==> src/rtl/uart_program_loader_if.sv <==
// uart_program_loader_if: UART byte stream and memory write port bundle for the boot loader
interface uart_program_loader_if #(
  parameter int ADDR_W = 10
);
  logic [7:0] rx_data;
  logic rx_valid;
  logic rx_ferr;
  logic [7:0] tx_data;
  logic tx_start;
  logic tx_busy;
  logic imem_we;
  logic dmem_we;
  logic [ADDR_W-1:0] mem_addr;
  logic [31:0] mem_wdata;
  logic load_done;
  logic rx_error;
  modport master (
    input rx_data, rx_valid, rx_ferr, tx_busy,
    output tx_data, tx_start, imem_we, dmem_we, mem_addr, mem_wdata, load_done, rx_error
  );
  modport slave (
    output rx_data, rx_valid, rx_ferr, tx_busy,
    input tx_data, tx_start, imem_we, dmem_we, mem_addr, mem_wdata, load_done, rx_error
  );
endinterface

==> src/rtl/uart_program_loader.sv <==
// uart_program_loader: handshakes with the host over UART and streams program/data images into memory
module uart_program_loader #(
  parameter int PROG_BYTES = 37,
  parameter int DATA_BYTES = 4,
  parameter int ADDR_W = 10
) (
  input logic clk,
  input logic reset,
  uart_program_loader_if.master bus
);
  typedef enum logic [2:0] {SEND_RDY, TX_WAIT, RX_PROG, SEND_REQ, RX_DATA, DONE} state_t;
  localparam logic [10:0] PB = 11'(PROG_BYTES);
  localparam logic [10:0] DB = 11'(DATA_BYTES);
  state_t state, state_n, ret;
  logic first, send, rx_win, take, word_end;
  logic tx_start, imem_we, dmem_we, load_done, rx_error;
  logic [10:0] cnt, cnt_max;
  logic [ADDR_W-1:0] widx, mem_addr;
  logic [31:0] asm_w, word, mem_wdata;
  logic [7:0] tx_data;
  // byte acceptance window and little-endian merge of the incoming byte into the partial word
  always_comb begin
    rx_win = state == RX_PROG || state == RX_DATA;
    cnt_max = state == RX_PROG ? PB : DB;
    take = rx_win && bus.rx_valid && !bus.rx_ferr && cnt < cnt_max;
    word = asm_w | (32'(bus.rx_data) << {cnt[1:0], 3'b000});
    word_end = cnt[1:0] == 2'd3 || cnt + 11'd1 == cnt_max;
  end
  // next-state logic; an image phase ends once its last word's strobe is out
  always_comb begin
    state_n = state;
    send = 1'b0;
    case (state)
      SEND_RDY, SEND_REQ: if (!bus.tx_busy) begin
        send = 1'b1;
        state_n = TX_WAIT;
      end
      TX_WAIT: if (!first && !bus.tx_busy) state_n = ret;
      RX_PROG: if (imem_we && cnt == PB) state_n = DATA_BYTES == 0 ? DONE : SEND_REQ;
      RX_DATA: if (dmem_we && cnt == DB) state_n = DONE;
      default: ;
    endcase
  end
  // state register; first masks tx_busy until uart_tx has seen the start pulse
  always_ff @(posedge clk or posedge reset) begin
    if (reset) begin
      state <= SEND_RDY;
      ret <= RX_PROG;
      first <= 1'b0;
    end else begin
      state <= state_n;
      first <= send;
      if (send) ret <= state == SEND_RDY ? RX_PROG : RX_DATA;
    end
  end
  // tx request, word assembly, write port and status flags
  always_ff @(posedge clk or posedge reset) begin
    if (reset) begin
      tx_start <= 1'b0;
      tx_data <= '0;
      imem_we <= 1'b0;
      dmem_we <= 1'b0;
      load_done <= 1'b0;
      rx_error <= 1'b0;
      cnt <= '0;
      widx <= '0;
      asm_w <= '0;
      mem_addr <= '0;
      mem_wdata <= '0;
    end else begin
      tx_start <= send;
      if (send) tx_data <= state == SEND_RDY ? 8'h99 : 8'hAA;
      imem_we <= take && word_end && state == RX_PROG;
      dmem_we <= take && word_end && state == RX_DATA;
      load_done <= state_n == DONE;
      if (rx_win && bus.rx_valid && bus.rx_ferr) rx_error <= 1'b1;
      if (send) begin
        cnt <= '0;
        widx <= '0;
        asm_w <= '0;
      end else if (take) begin
        cnt <= cnt + 11'd1;
        asm_w <= word_end ? '0 : word;
        if (word_end) begin
          mem_wdata <= word;
          mem_addr <= widx;
          widx <= widx + 1'b1;
        end
      end
    end
  end
  assign bus.tx_start = tx_start;
  assign bus.tx_data = tx_data;
  assign bus.imem_we = imem_we;
  assign bus.dmem_we = dmem_we;
  assign bus.mem_addr = mem_addr;
  assign bus.mem_wdata = mem_wdata;
  assign bus.load_done = load_done;
  assign bus.rx_error = rx_error;
endmodule

==> src/flat_wrapper.sv <==
// flat-port wrapper written by rule: the top's interface ports become plain ports
module uart_program_loader_flat 
#(
  parameter int PROG_BYTES = 37,
  parameter int DATA_BYTES = 4,
  parameter int ADDR_W = 10
)
  (clk, reset, bus_rx_data, bus_rx_valid, bus_rx_ferr, bus_tx_busy, bus_tx_data, bus_tx_start, bus_imem_we, bus_dmem_we, bus_mem_addr, bus_mem_wdata, bus_load_done, bus_rx_error);
  uart_program_loader_if #(.ADDR_W(ADDR_W)) bus_i ();
  input logic clk;
  input logic reset;
  input wire logic [$bits(bus_i.rx_data)-1:0] bus_rx_data;
  input wire logic [$bits(bus_i.rx_valid)-1:0] bus_rx_valid;
  input wire logic [$bits(bus_i.rx_ferr)-1:0] bus_rx_ferr;
  input wire logic [$bits(bus_i.tx_busy)-1:0] bus_tx_busy;
  output wire logic [$bits(bus_i.tx_data)-1:0] bus_tx_data;
  output wire logic [$bits(bus_i.tx_start)-1:0] bus_tx_start;
  output wire logic [$bits(bus_i.imem_we)-1:0] bus_imem_we;
  output wire logic [$bits(bus_i.dmem_we)-1:0] bus_dmem_we;
  output wire logic [$bits(bus_i.mem_addr)-1:0] bus_mem_addr;
  output wire logic [$bits(bus_i.mem_wdata)-1:0] bus_mem_wdata;
  output wire logic [$bits(bus_i.load_done)-1:0] bus_load_done;
  output wire logic [$bits(bus_i.rx_error)-1:0] bus_rx_error;
  assign bus_i.rx_data = bus_rx_data;
  assign bus_i.rx_valid = bus_rx_valid;
  assign bus_i.rx_ferr = bus_rx_ferr;
  assign bus_i.tx_busy = bus_tx_busy;
  assign bus_tx_data = bus_i.tx_data;
  assign bus_tx_start = bus_i.tx_start;
  assign bus_imem_we = bus_i.imem_we;
  assign bus_dmem_we = bus_i.dmem_we;
  assign bus_mem_addr = bus_i.mem_addr;
  assign bus_mem_wdata = bus_i.mem_wdata;
  assign bus_load_done = bus_i.load_done;
  assign bus_rx_error = bus_i.rx_error;
  uart_program_loader #(.PROG_BYTES(PROG_BYTES), .DATA_BYTES(DATA_BYTES), .ADDR_W(ADDR_W)) u_core (.clk(clk), .reset(reset), .bus(bus_i));
endmodule
==> config.mk <==
export PLATFORM = asap7
export DESIGN_NAME = uart_program_loader_flat
export DESIGN_NICKNAME = d
export VERILOG_FILES = /design/src/rtl/uart_program_loader_if.sv /design/src/rtl/uart_program_loader.sv /design/src/flat_wrapper.sv
export SDC_FILE = /design/constraint.sdc
export NUM_CORES = 1
export LEC_CHECK = 0
export ABC_AREA = 1
export BUFFER_PORTS_ARGS = -buffer_cell BUFx2_ASAP7_75t_R
export CAP_MARGIN = 10
export CORE_MARGIN = 2
export CORE_UTILIZATION = 60
export CORNER = TC
export DETAILED_ROUTE_END_ITERATION = 7
export PLACE_DENSITY = 0.78
export SLEW_MARGIN = 15
export SYNTH_ARGS = -nofsm -noshare
export SYNTH_HDL_FRONTEND = slang
export SYNTH_SLANG_ARGS = --single-unit
==> constraint.sdc <==
# times in ps, capacitances in fF
create_clock -name clk -period 560 [get_ports clk]
set_input_delay 0 -clock clk [delete_from_list [all_inputs] [get_ports clk]]
set_output_delay 0 -clock clk [all_outputs]
set_load 0.5 [all_outputs]
==> metrics.txt, run 1 <==
# TYPE chip_impl_metric gauge
chip_impl_metric{name="dp.final_hpwl",unit="mm"} 1.15
chip_impl_metric{name="syn_area",unit="µm²"} 86.6
chip_impl_metric{name="fmax",unit="MHz"} 2110
chip_impl_metric{name="synth_warnings",unit=""} 1
chip_impl_info{name="hold_class",value="input port to register"} 1
chip_impl_metric{name="die_h",unit="µm"} 16.0
chip_impl_metric{name="grt_first_pass_wirelength",unit="mm"} 2.61
chip_impl_metric{name="finalWeightedCongestion",unit=""} 0.556
chip_impl_metric{name="critical_path.n_buffers_inverters",unit=""} 1
chip_impl_info{name="status",value="finished, final reports clean"} 1
chip_impl_metric{name="worst_ep_arrival_time",unit="ps"} 524
chip_impl_info{name="cpMostUsedCell",value="NOR2x1_ASAP7_75t_R"} 1
chip_impl_info{name="post-synth-top-area-cell",value="DFFASRHQNx1_ASAP7_75t_R"} 1
chip_impl_metric{name="cts.repair.resized",unit=""} 0
chip_impl_metric{name="drt_iter0_drc",unit=""} 98
chip_impl_metric{name="setup_tns_final",unit="ps"} 0
chip_impl_metric{name="tritoncts.num_buffers",unit=""} 9
chip_impl_metric{name="route.detailed.wl_per_inst",unit="µm"} 1.72
chip_impl_metric{name="cts_htree_levels",unit=""} 3
chip_impl_metric{name="post_synth.cell_area_avg",unit="µm²"} 0.134
chip_impl_metric{name="crit_path_max_fanout",unit=""} 20
chip_impl_metric{name="n_antenna_cell",unit=""} 0
chip_impl_metric{name="synth_cells",unit=""} 647
chip_impl_metric{name="relSlewSlack",unit=""} 0.247
chip_impl_metric{name="clock-sinks",unit=""} 107
chip_impl_metric{name="ctsLongestPathBuffers",unit=""} 2
chip_impl_metric{name="drtAntennaViolNets",unit=""} 0
chip_impl_metric{name="post-place-ws",unit="ps"} 98.8
chip_impl_metric{name="path_depth",unit=""} 13
chip_impl_metric{name="report.final.slew_viol_count",unit=""} 0
chip_impl_metric{name="worst_endpoint_required_time",unit="ps"} 609
chip_impl_metric{name="areaGrowthSynthToFinish",unit="%"} 15.0
chip_impl_metric{name="final_nets",unit=""} 840
chip_impl_metric{name="drtPass1Iterations",unit=""} 4
chip_impl_metric{name="die_x",unit="µm"} 16.0
chip_impl_metric{name="worst_path_largest_cell_delay",unit="ps"} 89
chip_impl_metric{name="power.static_leakage",unit="nW"} 77.5
chip_impl_metric{name="grt_pass1_vias",unit=""} 5334
chip_impl_metric{name="detailroute.via_count",unit=""} 5649
chip_impl_metric{name="skew",unit="ps"} 4.77
chip_impl_metric{name="count_of_unresolved_drc_violations_after_routing",unit=""} 0
chip_impl_info{name="crit_family",value="simple AND/OR/NAND/NOR gates"} 1
chip_impl_metric{name="worst_setup_hold_path_clk_slew",unit="ps"} 30
chip_impl_info{name="worstSetupStartpointType",value="register"} 1
chip_impl_metric{name="yosysSeqAreaShare",unit=""} 0.468
chip_impl_metric{name="finalHoldViolCount",unit=""} 0
chip_impl_info{name="synth.area.top_cells",value="DFFASRHQNx1_ASAP7_75t_R 47%, NOR2x1_ASAP7_75t_R 15%, AND2x2_ASAP7_75t_R 6.1%, INVx1_ASAP7_75t_R 6.1%, AO21x1_ASAP7_75t_R 4.3%"} 1
chip_impl_metric{name="layout_worst_path_cycle_share",unit=""} 0.847
chip_impl_metric{name="route.detailed.vias_per_inst",unit=""} 6.15
chip_impl_metric{name="synth_top_area_frac",unit=""} 0.468
chip_impl_info{name="rsz0062_at_grt",value="false"} 1
chip_impl_metric{name="ir_drop",unit="µV"} 1500
chip_impl_metric{name="worst_slack",unit="ps"} 85.5
chip_impl_metric{name="initial_utilization",unit=""} 0.625
chip_impl_metric{name="fin_total_pwr",unit="mW"} 0.283
chip_impl_info{name="timing.critical_path.slowest_stage_cell",value="DFFASRHQNx1_ASAP7_75t_R"} 1
chip_impl_metric{name="finalSetupViolations",unit=""} 0
chip_impl_info{name="worstSetupPathType",value="register to register"} 1
chip_impl_metric{name="postSynthRegisterBits",unit=""} 107
chip_impl_metric{name="io_buffers",unit=""} 65
chip_impl_metric{name="timing.reg2reg.worst_path_depth",unit=""} 13
chip_impl_metric{name="grt.overflow.total",unit=""} 0
chip_impl_metric{name="track_usage",unit=""} 0.0756
chip_impl_metric{name="maxCapViolations",unit=""} 0
chip_impl_metric{name="core-area",unit="µm²"} 139
chip_impl_metric{name="timing.final.crit_period",unit="ps"} 475
chip_impl_metric{name="dieArea",unit="µm²"} 256
chip_impl_metric{name="drive_above_1_share",unit=""} 0.269
chip_impl_metric{name="worst_skew_pair.late_latency",unit="ps"} 67
chip_impl_metric{name="hold-path-cell-count",unit=""} 5
chip_impl_info{name="critical_path.cell_chain",value="NOR2x1, NAND2x1, NOR2x2, NAND2x1, NOR2x1, OAI21x1, NOR2x1, NAND2x1, OAI21x1, NAND2x2, BUFx6f, NOR2x1, NOR2x1"} 1
chip_impl_metric{name="num_rows",unit=""} 43
chip_impl_metric{name="worstMarginPinSlew",unit="ps"} 241
chip_impl_info{name="timing.critical_path.to_type",value="register"} 1
chip_impl_metric{name="drt_wl_total",unit="mm"} 1.58
chip_impl_info{name="cts.root.buffer_cell",value="BUFx4_ASAP7_75t_R"} 1
chip_impl_metric{name="ys_types",unit=""} 28
chip_impl_metric{name="ioPinCount",unit=""} 68
chip_impl_metric{name="grt_max_degree",unit=""} 79
chip_impl_info{name="clock_tree_from_tritoncts",value="built"} 1
chip_impl_metric{name="power_per_cell_area",unit="nW/µm²"} 2840
[what timing repair did]
item	CTS	global route
hold endpoints to repair	145	27
hold buffers	17	3
setup buffers	0	0
[cells in the mapped netlist, drive strengths merged]
cell type / instances
AO22: 3
INV: 120
NAND3: 4
NOR3: 3
NOR2: 151
TIEHI: 1
OA21: 35
AND5: 3
XOR2: 11
OAI21: 23
OAI22: 1
BUF: 32
DFFASRHQN: 107
AND2: 60
AND4: 2
AOI21: 7
NAND2: 29
AND3: 9
AO21: 43
TIELO: 1
OR3: 2
[power by group]
group          internal [mW]  total (mW)  switching [mW]
logic                0.00948      0.0276          0.0180
clock network         0.0473       0.121          0.0734
registers              0.133       0.135         0.00228
total                  0.190       0.283          0.0937
[routing by layer]
metal	GRT usage	wire length [µm]	vias up	share of wire
M1	-	-	2187	-
M2	0.170	585	3120	0.37
M3	0.155	795	298	0.50
M4	0.0217	154	44	0.098
M5	0.0210	42	0	0.027
M6	0	0	0	0
M7	0	0	-	0
[tightest hold or removal path: cells and delay by family]
| family | cells | cell delay (ps) |
|---|---|---|
| buffers and inverters | 2 | 33 |
| AO/OA/AOI/OAI | 2 | 41 |
| AND/OR/NAND/NOR | 1 | 19 |
[logic make-up after synthesis]
group | count (synthesis) | share of synthesized area
buffers and inverters | 152 | 0.101
AND/OR/NAND/NOR | 263 | 0.278
XOR/XNOR | 11 | 0.0204
other | 2 | 0.00101
flip-flops | 107 | 0.468
AO/OA/AOI/OAI | 112 | 0.131
[layout make-up]
cell class              instances  area, µm²
clock inverters                 3      0.262
inverters                     120       5.28
multi-input cells             386       37.3
repair buffers                 94       7.57
tie cells                     109       4.77
well taps                      86       2.51
fillers                       795       38.9
flip-flops and latches        107       40.6
clock buffers                  13       1.41
[placed cells by master, fill, tap and decap left out]
| cell | count |
|---|---|
| AND3x1_ASAP7_75t_R | 9 |
| BUFx2_ASAP7_75t_R | 87 |
| NAND2x2_ASAP7_75t_R | 1 |
| AND5x1_ASAP7_75t_R | 3 |
| NOR3x1_ASAP7_75t_R | 2 |
| AO21x1_ASAP7_75t_R | 43 |
| OAI22x1_ASAP7_75t_R | 1 |
| OA21x2_ASAP7_75t_R | 35 |
| NAND2x1_ASAP7_75t_R | 28 |
| BUFx16f_ASAP7_75t_R | 2 |
| AOI21x1_ASAP7_75t_R | 7 |
| BUFx4_ASAP7_75t_R | 9 |
| TIELOx1_ASAP7_75t_R | 2 |
| DFFASRHQNx1_ASAP7_75t_R | 107 |
| NAND3x1_ASAP7_75t_R | 4 |
| OR3x1_ASAP7_75t_R | 2 |
| INVx6_ASAP7_75t_R | 1 |
| XOR2x2_ASAP7_75t_R | 11 |
| BUFx3_ASAP7_75t_R | 5 |
| TIEHIx1_ASAP7_75t_R | 107 |
| BUFx8_ASAP7_75t_R | 2 |
| BUFx6f_ASAP7_75t_R | 2 |
| NOR2x2_ASAP7_75t_R | 5 |
| NOR3x2_ASAP7_75t_R | 1 |
| AO22x1_ASAP7_75t_R | 3 |
| OAI21x1_ASAP7_75t_R | 23 |
| AND2x2_ASAP7_75t_R | 60 |
| INVx1_ASAP7_75t_R | 119 |
| INVx3_ASAP7_75t_R | 3 |
| AND4x1_ASAP7_75t_R | 2 |
| NOR2x1_ASAP7_75t_R | 146 |
[metrics by stage]
step           cell area [µm²]  hold WS [ps]  cells   util
2_1_floorplan             91.3          7.15    754      -
3_3_place_gp              95.8          25.9    880  0.692
3_5_place_dp              95.8          25.9    880  0.692
4_1_cts                   98.8          2.57    913  0.713
5_1_grt                   99.6          3.47    918  0.719
6_report                  99.6          7.88    918  0.719
[final timing paths]
kind | from | end | slack (ps)
worst max-delay path | u_core.cnt[5]$_DFFE_PP0P_ | u_core.bus.mem_wdata[24]$_DFFE_PP0P_ | 85
worst min-delay path | bus_rx_data[5] | u_core.asm_w[21]$_DFFE_PP0P_ | 8
worst max register to register | u_core.cnt[5]$_DFFE_PP0P_ | u_core.bus.mem_wdata[24]$_DFFE_PP0P_ | 85
worst min register to register | u_core.widx[4]$_DFFE_PP0P_ | u_core.widx[4]$_DFFE_PP0P_ | 55
max in group asynchronous | reset | u_core.asm_w[0]$_DFFE_PP0P_ | 366
min in group asynchronous | reset | u_core.widx[4]$_DFFE_PP0P_ | 12
[sequential cells by signal, summed over array words and instances (netlist names)]
register / flops
u_core.cnt: 11
u_core.bus.mem_addr: 10
u_core.widx: 10
u_core.bus.tx_data: 3
u_core.asm_w: 32
u_core.bus.mem_wdata: 32
u_core.state: 3
u_core.first: 1
u_core.bus.rx_error: 1
u_core.bus.imem_we: 1
u_core.ret: 1
u_core.bus.load_done: 1
u_core.bus.dmem_we: 1
Power figures use the tool's default switching activity.
==> run 2: changes to the inputs <==
--- a/config.mk
+++ b/config.mk
@@ -9,10 +9,10 @@
 export BUFFER_PORTS_ARGS = -buffer_cell BUFx2_ASAP7_75t_R
 export CAP_MARGIN = 10
 export CORE_MARGIN = 2
-export CORE_UTILIZATION = 60
+export CORE_UTILIZATION = 54
 export CORNER = TC
 export DETAILED_ROUTE_END_ITERATION = 7
-export PLACE_DENSITY = 0.78
+export PLACE_DENSITY = 0.75
 export SLEW_MARGIN = 15
 export SYNTH_ARGS = -nofsm -noshare
 export SYNTH_HDL_FRONTEND = slang
==> constraint.sdc (replaced) <==
# times in ps, capacitances in fF
create_clock -name clk -period 390 [get_ports clk]
set_input_delay 0 -clock clk [delete_from_list [all_inputs] [get_ports clk]]
set_output_delay 0 -clock clk [all_outputs]
set_load 0.5 [all_outputs]
==> run 2 against run 1 <==
Compared with the run above:
- global-route usage fell by 0.29 points
- first-iteration DRC count rose by 17%
- clock power rose by 50%
- worst setup slack got worse by 75 ps
- critical endpoint is now u_core.asm_w[4]$_DFFE_PP0P_
==> metrics.txt, run 2 (synthesis results as in run 1) <==
# TYPE chip_impl_metric gauge
chip_impl_metric{name="worst_ep_arrival_time",unit="ps"} 431
chip_impl_info{name="timing.critical_path.to_type",value="register"} 1
chip_impl_metric{name="clock-sinks",unit=""} 107
chip_impl_info{name="clock_tree_from_tritoncts",value="built"} 1
chip_impl_info{name="cts.root.buffer_cell",value="BUFx4_ASAP7_75t_R"} 1
chip_impl_metric{name="fmax",unit="MHz"} 2630
chip_impl_info{name="cpMostUsedCell",value="NOR2x1_ASAP7_75t_R"} 1
chip_impl_metric{name="post-place-ws",unit="ps"} 12.1
chip_impl_metric{name="finalWeightedCongestion",unit=""} 0.592
chip_impl_metric{name="dpl_cell_area",unit="µm²"} 97.9
chip_impl_metric{name="ioPinCount",unit=""} 68
chip_impl_info{name="worstSetupPathType",value="register to register"} 1
chip_impl_metric{name="drive_above_1_share",unit=""} 0.287
chip_impl_metric{name="worst-r2r-setup-slack",unit="ps"} 10
chip_impl_metric{name="n_antenna_cell",unit=""} 0
chip_impl_metric{name="worstMarginPinSlew",unit="ps"} 184
chip_impl_metric{name="timing.final.crit_period",unit="ps"} 380
chip_impl_metric{name="num_rows",unit=""} 46
chip_impl_metric{name="layout_worst_path_cycle_share",unit=""} 0.974
chip_impl_metric{name="worst_path_largest_cell_delay",unit="ps"} 74
chip_impl_info{name="hold_class",value="input port to async pin"} 1
chip_impl_metric{name="grt_max_degree",unit=""} 77
chip_impl_metric{name="worst_skew_pair.late_latency",unit="ps"} 67
chip_impl_metric{name="detailed_routing_wirelength_on_m2",unit="µm"} 600
chip_impl_metric{name="report.final.slew_viol_count",unit=""} 0
chip_impl_metric{name="track_usage",unit=""} 0.0726
chip_impl_metric{name="finalSetupViolations",unit=""} 0
chip_impl_metric{name="finalHoldViolCount",unit=""} 0
chip_impl_metric{name="grt_first_pass_wirelength",unit="mm"} 2.68
chip_impl_metric{name="drtPass1Iterations",unit=""} 3
chip_impl_metric{name="worst_endpoint_required_time",unit="ps"} 441
chip_impl_metric{name="skew",unit="ps"} 4.78
chip_impl_metric{name="ctsLongestPathBuffers",unit=""} 2
chip_impl_metric{name="wl_m4",unit="µm"} 142
chip_impl_metric{name="ir_drop",unit="µV"} 1990
chip_impl_metric{name="io_buffers",unit=""} 65
chip_impl_metric{name="dp.final_hpwl",unit="mm"} 1.22
chip_impl_metric{name="count_of_unresolved_drc_violations_after_routing",unit=""} 0
chip_impl_info{name="timing.critical_path.slowest_stage_cell",value="DFFASRHQNx1_ASAP7_75t_R"} 1
chip_impl_info{name="layout.cells.most_common",value="NOR2x1_ASAP7_75t_R"} 1
chip_impl_metric{name="die_x",unit="µm"} 16.7
chip_impl_metric{name="fillerInstances",unit=""} 809
chip_impl_metric{name="crit_path_max_fanout",unit=""} 32
chip_impl_info{name="layout_top_registers",value="u_core.asm_w x32, u_core.bus.mem_wdata x32, u_core.cnt x11"} 1
chip_impl_metric{name="power.static_leakage",unit="nW"} 82.2
chip_impl_metric{name="grt.overflow.total",unit=""} 0
chip_impl_info{name="status",value="finished, final reports clean"} 1
chip_impl_metric{name="cts_htree_levels",unit=""} 3
chip_impl_metric{name="worst_slack",unit="ps"} 10.2
chip_impl_metric{name="final_nets",unit=""} 858
chip_impl_metric{name="drtAntennaViolNets",unit=""} 0
chip_impl_metric{name="worst_setup_hold_path_clk_slew",unit="ps"} 29
chip_impl_metric{name="grt_pass1_vias",unit=""} 5521
chip_impl_metric{name="drt_iter0_drc",unit=""} 115
chip_impl_metric{name="stdcell_area",unit="µm²"} 102
chip_impl_metric{name="relSlewSlack",unit=""} 0.424
chip_impl_metric{name="route.detailed.wl_per_inst",unit="µm"} 1.75
chip_impl_info{name="worstSetupStartpointType",value="register"} 1
chip_impl_metric{name="initial_utilization",unit=""} 0.554
chip_impl_metric{name="areaGrowthSynthToFinish",unit="%"} 17.6
chip_impl_metric{name="core-area",unit="µm²"} 156
chip_impl_metric{name="power_per_cell_area",unit="nW/µm²"} 4080
chip_impl_metric{name="die_h",unit="µm"} 16.7
chip_impl_metric{name="drt_wl_total",unit="mm"} 1.65
chip_impl_metric{name="dieArea",unit="µm²"} 278
chip_impl_metric{name="maxCapViolations",unit=""} 0
chip_impl_metric{name="detailroute.via_count",unit=""} 5721
chip_impl_metric{name="route.m3.wl",unit="µm"} 844
chip_impl_info{name="top_library_cells_by_usage_in_the_layout_fill_and_taps_aside",value="146 x NOR2x1_ASAP7_75t_R, 118 x INVx1_ASAP7_75t_R, 107 x DFFASRHQNx1_ASAP7_75t_R, 107 x TIEHIx1_ASAP7_75t_R, 85 x BUFx2_ASAP7_75t_R"} 1
chip_impl_metric{name="route.detailed.vias_per_inst",unit=""} 6.08
chip_impl_info{name="critical_path.cell_chain",value="NOR2x2, NAND2x2, NOR2x2, NAND2x1, NOR2x1, OAI21x1, NOR2x1, NAND2x1, OAI21x1, BUFx3, NOR2x1, BUFx10, OA21x2"} 1
chip_impl_metric{name="tritoncts.num_buffers",unit=""} 9
run 2: per-layer routing:
layer  part of all wire  track usage
M7               0.0018      0.00143
M6                    0            0
M5                0.033       0.0229
M4                0.086       0.0194
M3                 0.51        0.152
M2                 0.36        0.156
run 2: worst max-delay path, delay by kind of cell, from the launching register on:
kind	cells	cell delay (ps)
AND/OR/NAND/NOR	8	156
flip-flops	1	74
AO/OA/AOI/OAI	3	68
buffers and inverters	2	54
run 2: path summary, 6_finish.rpt:
| kind | start | end | cells past startpoint |
|---|---|---|---|
| max | u_core.cnt[1]$_DFFE_PP0P_ | u_core.asm_w[4]$_DFFE_PP0P_ | 13 |
| min | reset | u_core.widx[2]$_DFFE_PP0P_ | 6 |
| max reg2reg | u_core.cnt[1]$_DFFE_PP0P_ | u_core.asm_w[4]$_DFFE_PP0P_ | 13 |
| min reg2reg | u_core.widx[4]$_DFFE_PP0P_ | u_core.widx[4]$_DFFE_PP0P_ | 1 |
| max in group asynchronous | reset | u_core.ret[1]$_DFFE_PP1P_ | 6 |
| min in group clk | bus_rx_data[7] | u_core.asm_w[15]$_DFFE_PP0P_ | 5 |
run 2: layout make-up:
cell class / instances / area [µm²] / area share
sequential: 107 / 40.6 / 0.398
multi-input combinational: 386 / 37.4 / 0.367
clock inverter: 2 / 0.394 / 0.00386
inverter: 120 / 5.29 / 0.0520
tap: 92 / 2.68 / 0.0263
clock buffer: 13 / 1.57 / 0.0155
tie: 109 / 4.77 / 0.0468
timing repair buffer: 112 / 9.16 / 0.0899
run 2: metrics by stage:
step | utilization | power, mW | std cells | hold slack (ps) | TNS [ps]
final | 0.652 | 0.415 | 941 | 6.49 | 0
after global routing | 0.652 | 0.430 | 941 | 4.59 | -46.6
after CTS | 0.648 | 0.418 | 938 | 5.42 | 0
after detailed placement | 0.627 | 0.236 | 905 | 25.3 | 0
after global placement | 0.627 | 0.235 | 905 | 24.6 | 0
after floorplan | - | 0.229 | 754 | 7.15 | 0
run 2: power breakdown:
part	total, mW	switching, mW	internal [mW]
sequential	0.194	0.00289	0.191
clock	0.182	0.105	0.0773
combinational	0.0392	0.0263	0.0128
total	0.415	0.134	0.281
run 2: repair_timing:
| action | in CTS | in global routing |
|---|---|---|
| hold buffers | 18 | 1 |
| endpoints found under the setup margin | 0 | 69 |
| gates resized for setup | 0 | 11 |
| hold endpoints to repair | 102 | 8 |
| setup buffers | 0 | 2 |
==> run 3: changes to the inputs <==
--- a/config.mk
+++ b/config.mk
@@ -13,6 +13,7 @@
 export CORNER = TC
 export DETAILED_ROUTE_END_ITERATION = 7
 export PLACE_DENSITY = 0.75
+export SETUP_SLACK_MARGIN = 15.0
 export SLEW_MARGIN = 15
 export SYNTH_ARGS = -nofsm -noshare
 export SYNTH_HDL_FRONTEND = slang
==> run 3 against run 2 <==
Compared with the run above:
- clock power is essentially flat
- cell count grew 0.74%
- fmax grew 0.55%
- global-route usage is essentially flat
- utilization grew 0.65 points
- register-to-register slack gained 2 ps
- critical path depth shrank 1
- count of clock-buffer cells in the layout is the same
- combinational power is essentially flat
- critical endpoint is now u_core.widx[0]$_DFFE_PP0P_
==> metrics.txt, run 3 (synthesis results as in run 1) <==
# TYPE chip_impl_metric gauge
chip_impl_metric{name="ioPinCount",unit=""} 68
chip_impl_metric{name="detailed_routing_wirelength_on_m2",unit="µm"} 603
chip_impl_metric{name="fin_total_pwr",unit="mW"} 0.416
chip_impl_metric{name="setup_tns_final",unit="ps"} 0
chip_impl_info{name="clock_tree_from_tritoncts",value="built"} 1
chip_impl_metric{name="grt_pass1_vias",unit=""} 5526
chip_impl_info{name="timing.critical_path.to_type",value="register"} 1
chip_impl_metric{name="final_core_utilization",unit=""} 0.658
chip_impl_metric{name="route.detailed.vias_per_inst",unit=""} 6.08
chip_impl_metric{name="timing.reg2reg.worst_path_depth",unit=""} 12
chip_impl_info{name="r2r_end",value="u_core.widx[0]$_DFFE_PP0P_"} 1
chip_impl_metric{name="die_h",unit="µm"} 16.7
chip_impl_metric{name="power_per_cell_area",unit="nW/µm²"} 4040
chip_impl_metric{name="grt_max_degree",unit=""} 77
chip_impl_metric{name="wl_m4",unit="µm"} 149
chip_impl_metric{name="ctsLongestPathBuffers",unit=""} 2
chip_impl_metric{name="grt_first_pass_wirelength",unit="mm"} 2.68
chip_impl_metric{name="worst_endpoint_required_time",unit="ps"} 443
chip_impl_metric{name="switching_share",unit=""} 0.324
chip_impl_metric{name="drtAntennaViolNets",unit=""} 0
chip_impl_metric{name="ir_drop",unit="µV"} 1990
chip_impl_info{name="layout.cells.most_common",value="NOR2x1_ASAP7_75t_R"} 1
chip_impl_info{name="cts.root.buffer_cell",value="BUFx4_ASAP7_75t_R"} 1
chip_impl_metric{name="worst_skew_pair.late_latency",unit="ps"} 68
chip_impl_metric{name="power.static_leakage",unit="nW"} 84.6
chip_impl_metric{name="initial_utilization",unit=""} 0.554
chip_impl_metric{name="skew",unit="ps"} 5.09
chip_impl_metric{name="worst_slack",unit="ps"} 12.3
chip_impl_metric{name="io_buffers",unit=""} 65
chip_impl_metric{name="route.detailed.wl_per_inst",unit="µm"} 1.76
chip_impl_metric{name="worst_ep_arrival_time",unit="ps"} 431
chip_impl_metric{name="n_antenna_cell",unit=""} 0
chip_impl_metric{name="layout_worst_path_cycle_share",unit=""} 0.969
chip_impl_metric{name="report.final.slew_viol_count",unit=""} 0
chip_impl_metric{name="worst-r2r-setup-slack",unit="ps"} 12
chip_impl_metric{name="detailroute.via_count",unit=""} 5761
chip_impl_metric{name="drive_above_1_share",unit=""} 0.296
chip_impl_metric{name="worst_path_largest_cell_delay",unit="ps"} 75
chip_impl_info{name="worstSetupPathType",value="register to register"} 1
chip_impl_metric{name="post-place-ws",unit="ps"} 12.1
chip_impl_metric{name="dieArea",unit="µm²"} 278
chip_impl_info{name="rsz0062_at_grt",value="true"} 1
chip_impl_metric{name="die_x",unit="µm"} 16.7
chip_impl_metric{name="power_switching",unit="mW"} 0.135
chip_impl_metric{name="relSlewSlack",unit=""} 0.418
chip_impl_metric{name="clock_power_share",unit=""} 0.439
chip_impl_metric{name="worst_setup_hold_path_clk_slew",unit="ps"} 29
chip_impl_metric{name="maxCapViolations",unit=""} 0
chip_impl_info{name="worstSetupStartpointType",value="register"} 1
chip_impl_info{name="timing.critical_path.slowest_stage_cell",value="DFFASRHQNx1_ASAP7_75t_R"} 1
chip_impl_metric{name="track_usage",unit=""} 0.0728
chip_impl_info{name="status",value="finished, final reports clean"} 1
chip_impl_metric{name="count_of_unresolved_drc_violations_after_routing",unit=""} 0
chip_impl_metric{name="power.share.combinational",unit=""} 0.095
chip_impl_metric{name="drtPass1Iterations",unit=""} 4
chip_impl_info{name="top_library_cells_by_usage_in_the_layout_fill_and_taps_aside",value="145 x NOR2x1_ASAP7_75t_R, 118 x INVx1_ASAP7_75t_R, 107 x DFFASRHQNx1_ASAP7_75t_R, 107 x TIEHIx1_ASAP7_75t_R, 85 x BUFx2_ASAP7_75t_R"} 1
chip_impl_metric{name="clock-sinks",unit=""} 107
chip_impl_metric{name="cellInternalPower",unit="mW"} 0.281
chip_impl_info{name="hold_class",value="input port to async pin"} 1
chip_impl_info{name="r2r_start",value="u_core.cnt[1]$_DFFE_PP0P_"} 1
chip_impl_metric{name="timing.final.crit_period",unit="ps"} 378
chip_impl_metric{name="route.m3.wl",unit="µm"} 862
chip_impl_info{name="critical_path.cell_chain",value="NOR2x2, NAND2x2, NOR3x2, AO21x1, NAND2x1, INVx1, NAND3x1, AOI21x1, BUFx3, NAND2x1, INVx1, NOR2x1"} 1
chip_impl_metric{name="p_seq_frac",unit=""} 0.466
chip_impl_metric{name="crit_path_max_fanout",unit=""} 7
chip_impl_metric{name="worstMarginPinSlew",unit="ps"} 186
chip_impl_metric{name="final_nets",unit=""} 865
chip_impl_metric{name="finalWeightedCongestion",unit=""} 0.592
chip_impl_info{name="layout_top_registers",value="u_core.asm_w x32, u_core.bus.mem_wdata x32, u_core.cnt x11"} 1
chip_impl_metric{name="dp.final_hpwl",unit="mm"} 1.22
chip_impl_metric{name="num_rows",unit=""} 46
chip_impl_metric{name="drt_iter0_drc",unit=""} 133
chip_impl_metric{name="finalHoldViolCount",unit=""} 0
chip_impl_metric{name="areaGrowthSynthToFinish",unit="%"} 18.8
chip_impl_metric{name="tritoncts.num_buffers",unit=""} 9
chip_impl_metric{name="cts_htree_levels",unit=""} 3
chip_impl_metric{name="drt_wl_total",unit="mm"} 1.67
chip_impl_metric{name="grt.overflow.total",unit=""} 0
chip_impl_metric{name="finalSetupViolations",unit=""} 0
chip_impl_metric{name="core-area",unit="µm²"} 156
chip_impl_info{name="startpoint",value="u_core.cnt[1]$_DFFE_PP0P_"} 1
chip_impl_metric{name="fmax",unit="MHz"} 2650
## run 3: cell count changes in the layout (fill, tap and decap cells not counted)
cell / change
BUFx6f_ASAP7_75t_R: +4
BUFx3_ASAP7_75t_R: +3
BUFx10_ASAP7_75t_R: -1
BUFx12f_ASAP7_75t_R: +1
NAND2x1_ASAP7_75t_R: -1
NAND2x2_ASAP7_75t_R: +1
NOR2x1_ASAP7_75t_R: -1
NOR2x2_ASAP7_75t_R: +1
## run 3: worst max-delay path: cells and delay by family, from the launching register on
family	cells	cell delay [ps]
simple gates	7	161
buf+inv	3	67
flops	1	75
compound gates	2	57
## run 3: timing repair
item / in CTS / in global routing
hold buffers: 18 / 1
gates resized for setup: 5 / 19
hold endpoints to repair: 102 / 8
pin swaps: 3 / 31
gates cloned: 0 / 3
endpoints found under the setup margin: 66 / 69
setup buffers: 2 / 4
## run 3: how the worst max path moves through the flow
stage	to	slack, ps	cells after the start
2_1_floorplan	u_core.bus.mem_addr[2]$_DFFE_PP0P_	17	14
4_1_cts	u_core.widx[0]$_DFFE_PP0P_	16	12
5_1_grt	u_core.widx[0]$_DFFE_PP0P_	-0.04	12
3_5_place_dp	u_core.asm_w[3]$_DFFE_PP0P_	12	13
6_report	u_core.widx[0]$_DFFE_PP0P_	12	12
3_3_place_gp	u_core.bus.mem_wdata[5]$_DFFE_PP0P_	18	13
## run 3: routing by layer
layer / part of all wire / GRT usage
M2: 0.36 / 0.156
M3: 0.52 / 0.153
M4: 0.089 / 0.0194
M5: 0.032 / 0.0222
M6: 0 / 0
M7: 0.0018 / 0.00143
## run 3: through the flow
| stage | area [µm²] | hold WS, ps | std cells |
|---|---|---|---|
| after floorplan | 91.3 | 7.15 | 754 |
| after global placement | 97.9 | 24.6 | 905 |
| after detailed placement | 97.9 | 25.3 | 905 |
| after CTS | 102 | 5.42 | 940 |
| after global routing | 103 | 4.59 | 948 |
| final | 103 | 5.91 | 948 |
## run 3: final cells by class
type / instances / area [µm²]
Sequential cell: 107 / 40.6
Multi-Input combinational cell: 386 / 37.5
Timing Repair Buffer: 119 / 10.1
Tie cell: 109 / 4.77
Inverter: 120 / 5.29
Clock buffer: 13 / 1.57
Clock inverter: 2 / 0.394
Fill cell: 798 / 53.4
Tap cell: 92 / 2.68
## run 3: power groups by stage
stage / sequential, mW / clock, mW / combinational, mW
finish: 0.194 / 0.182 / 0.0395
floorplan: 0.200 / 0 / 0.0290
CTS: 0.194 / 0.186 / 0.0384
global route: 0.194 / 0.195 / 0.0421
global placement: 0.200 / 0 / 0.0350
detailed placement: 0.200 / 0 / 0.0353
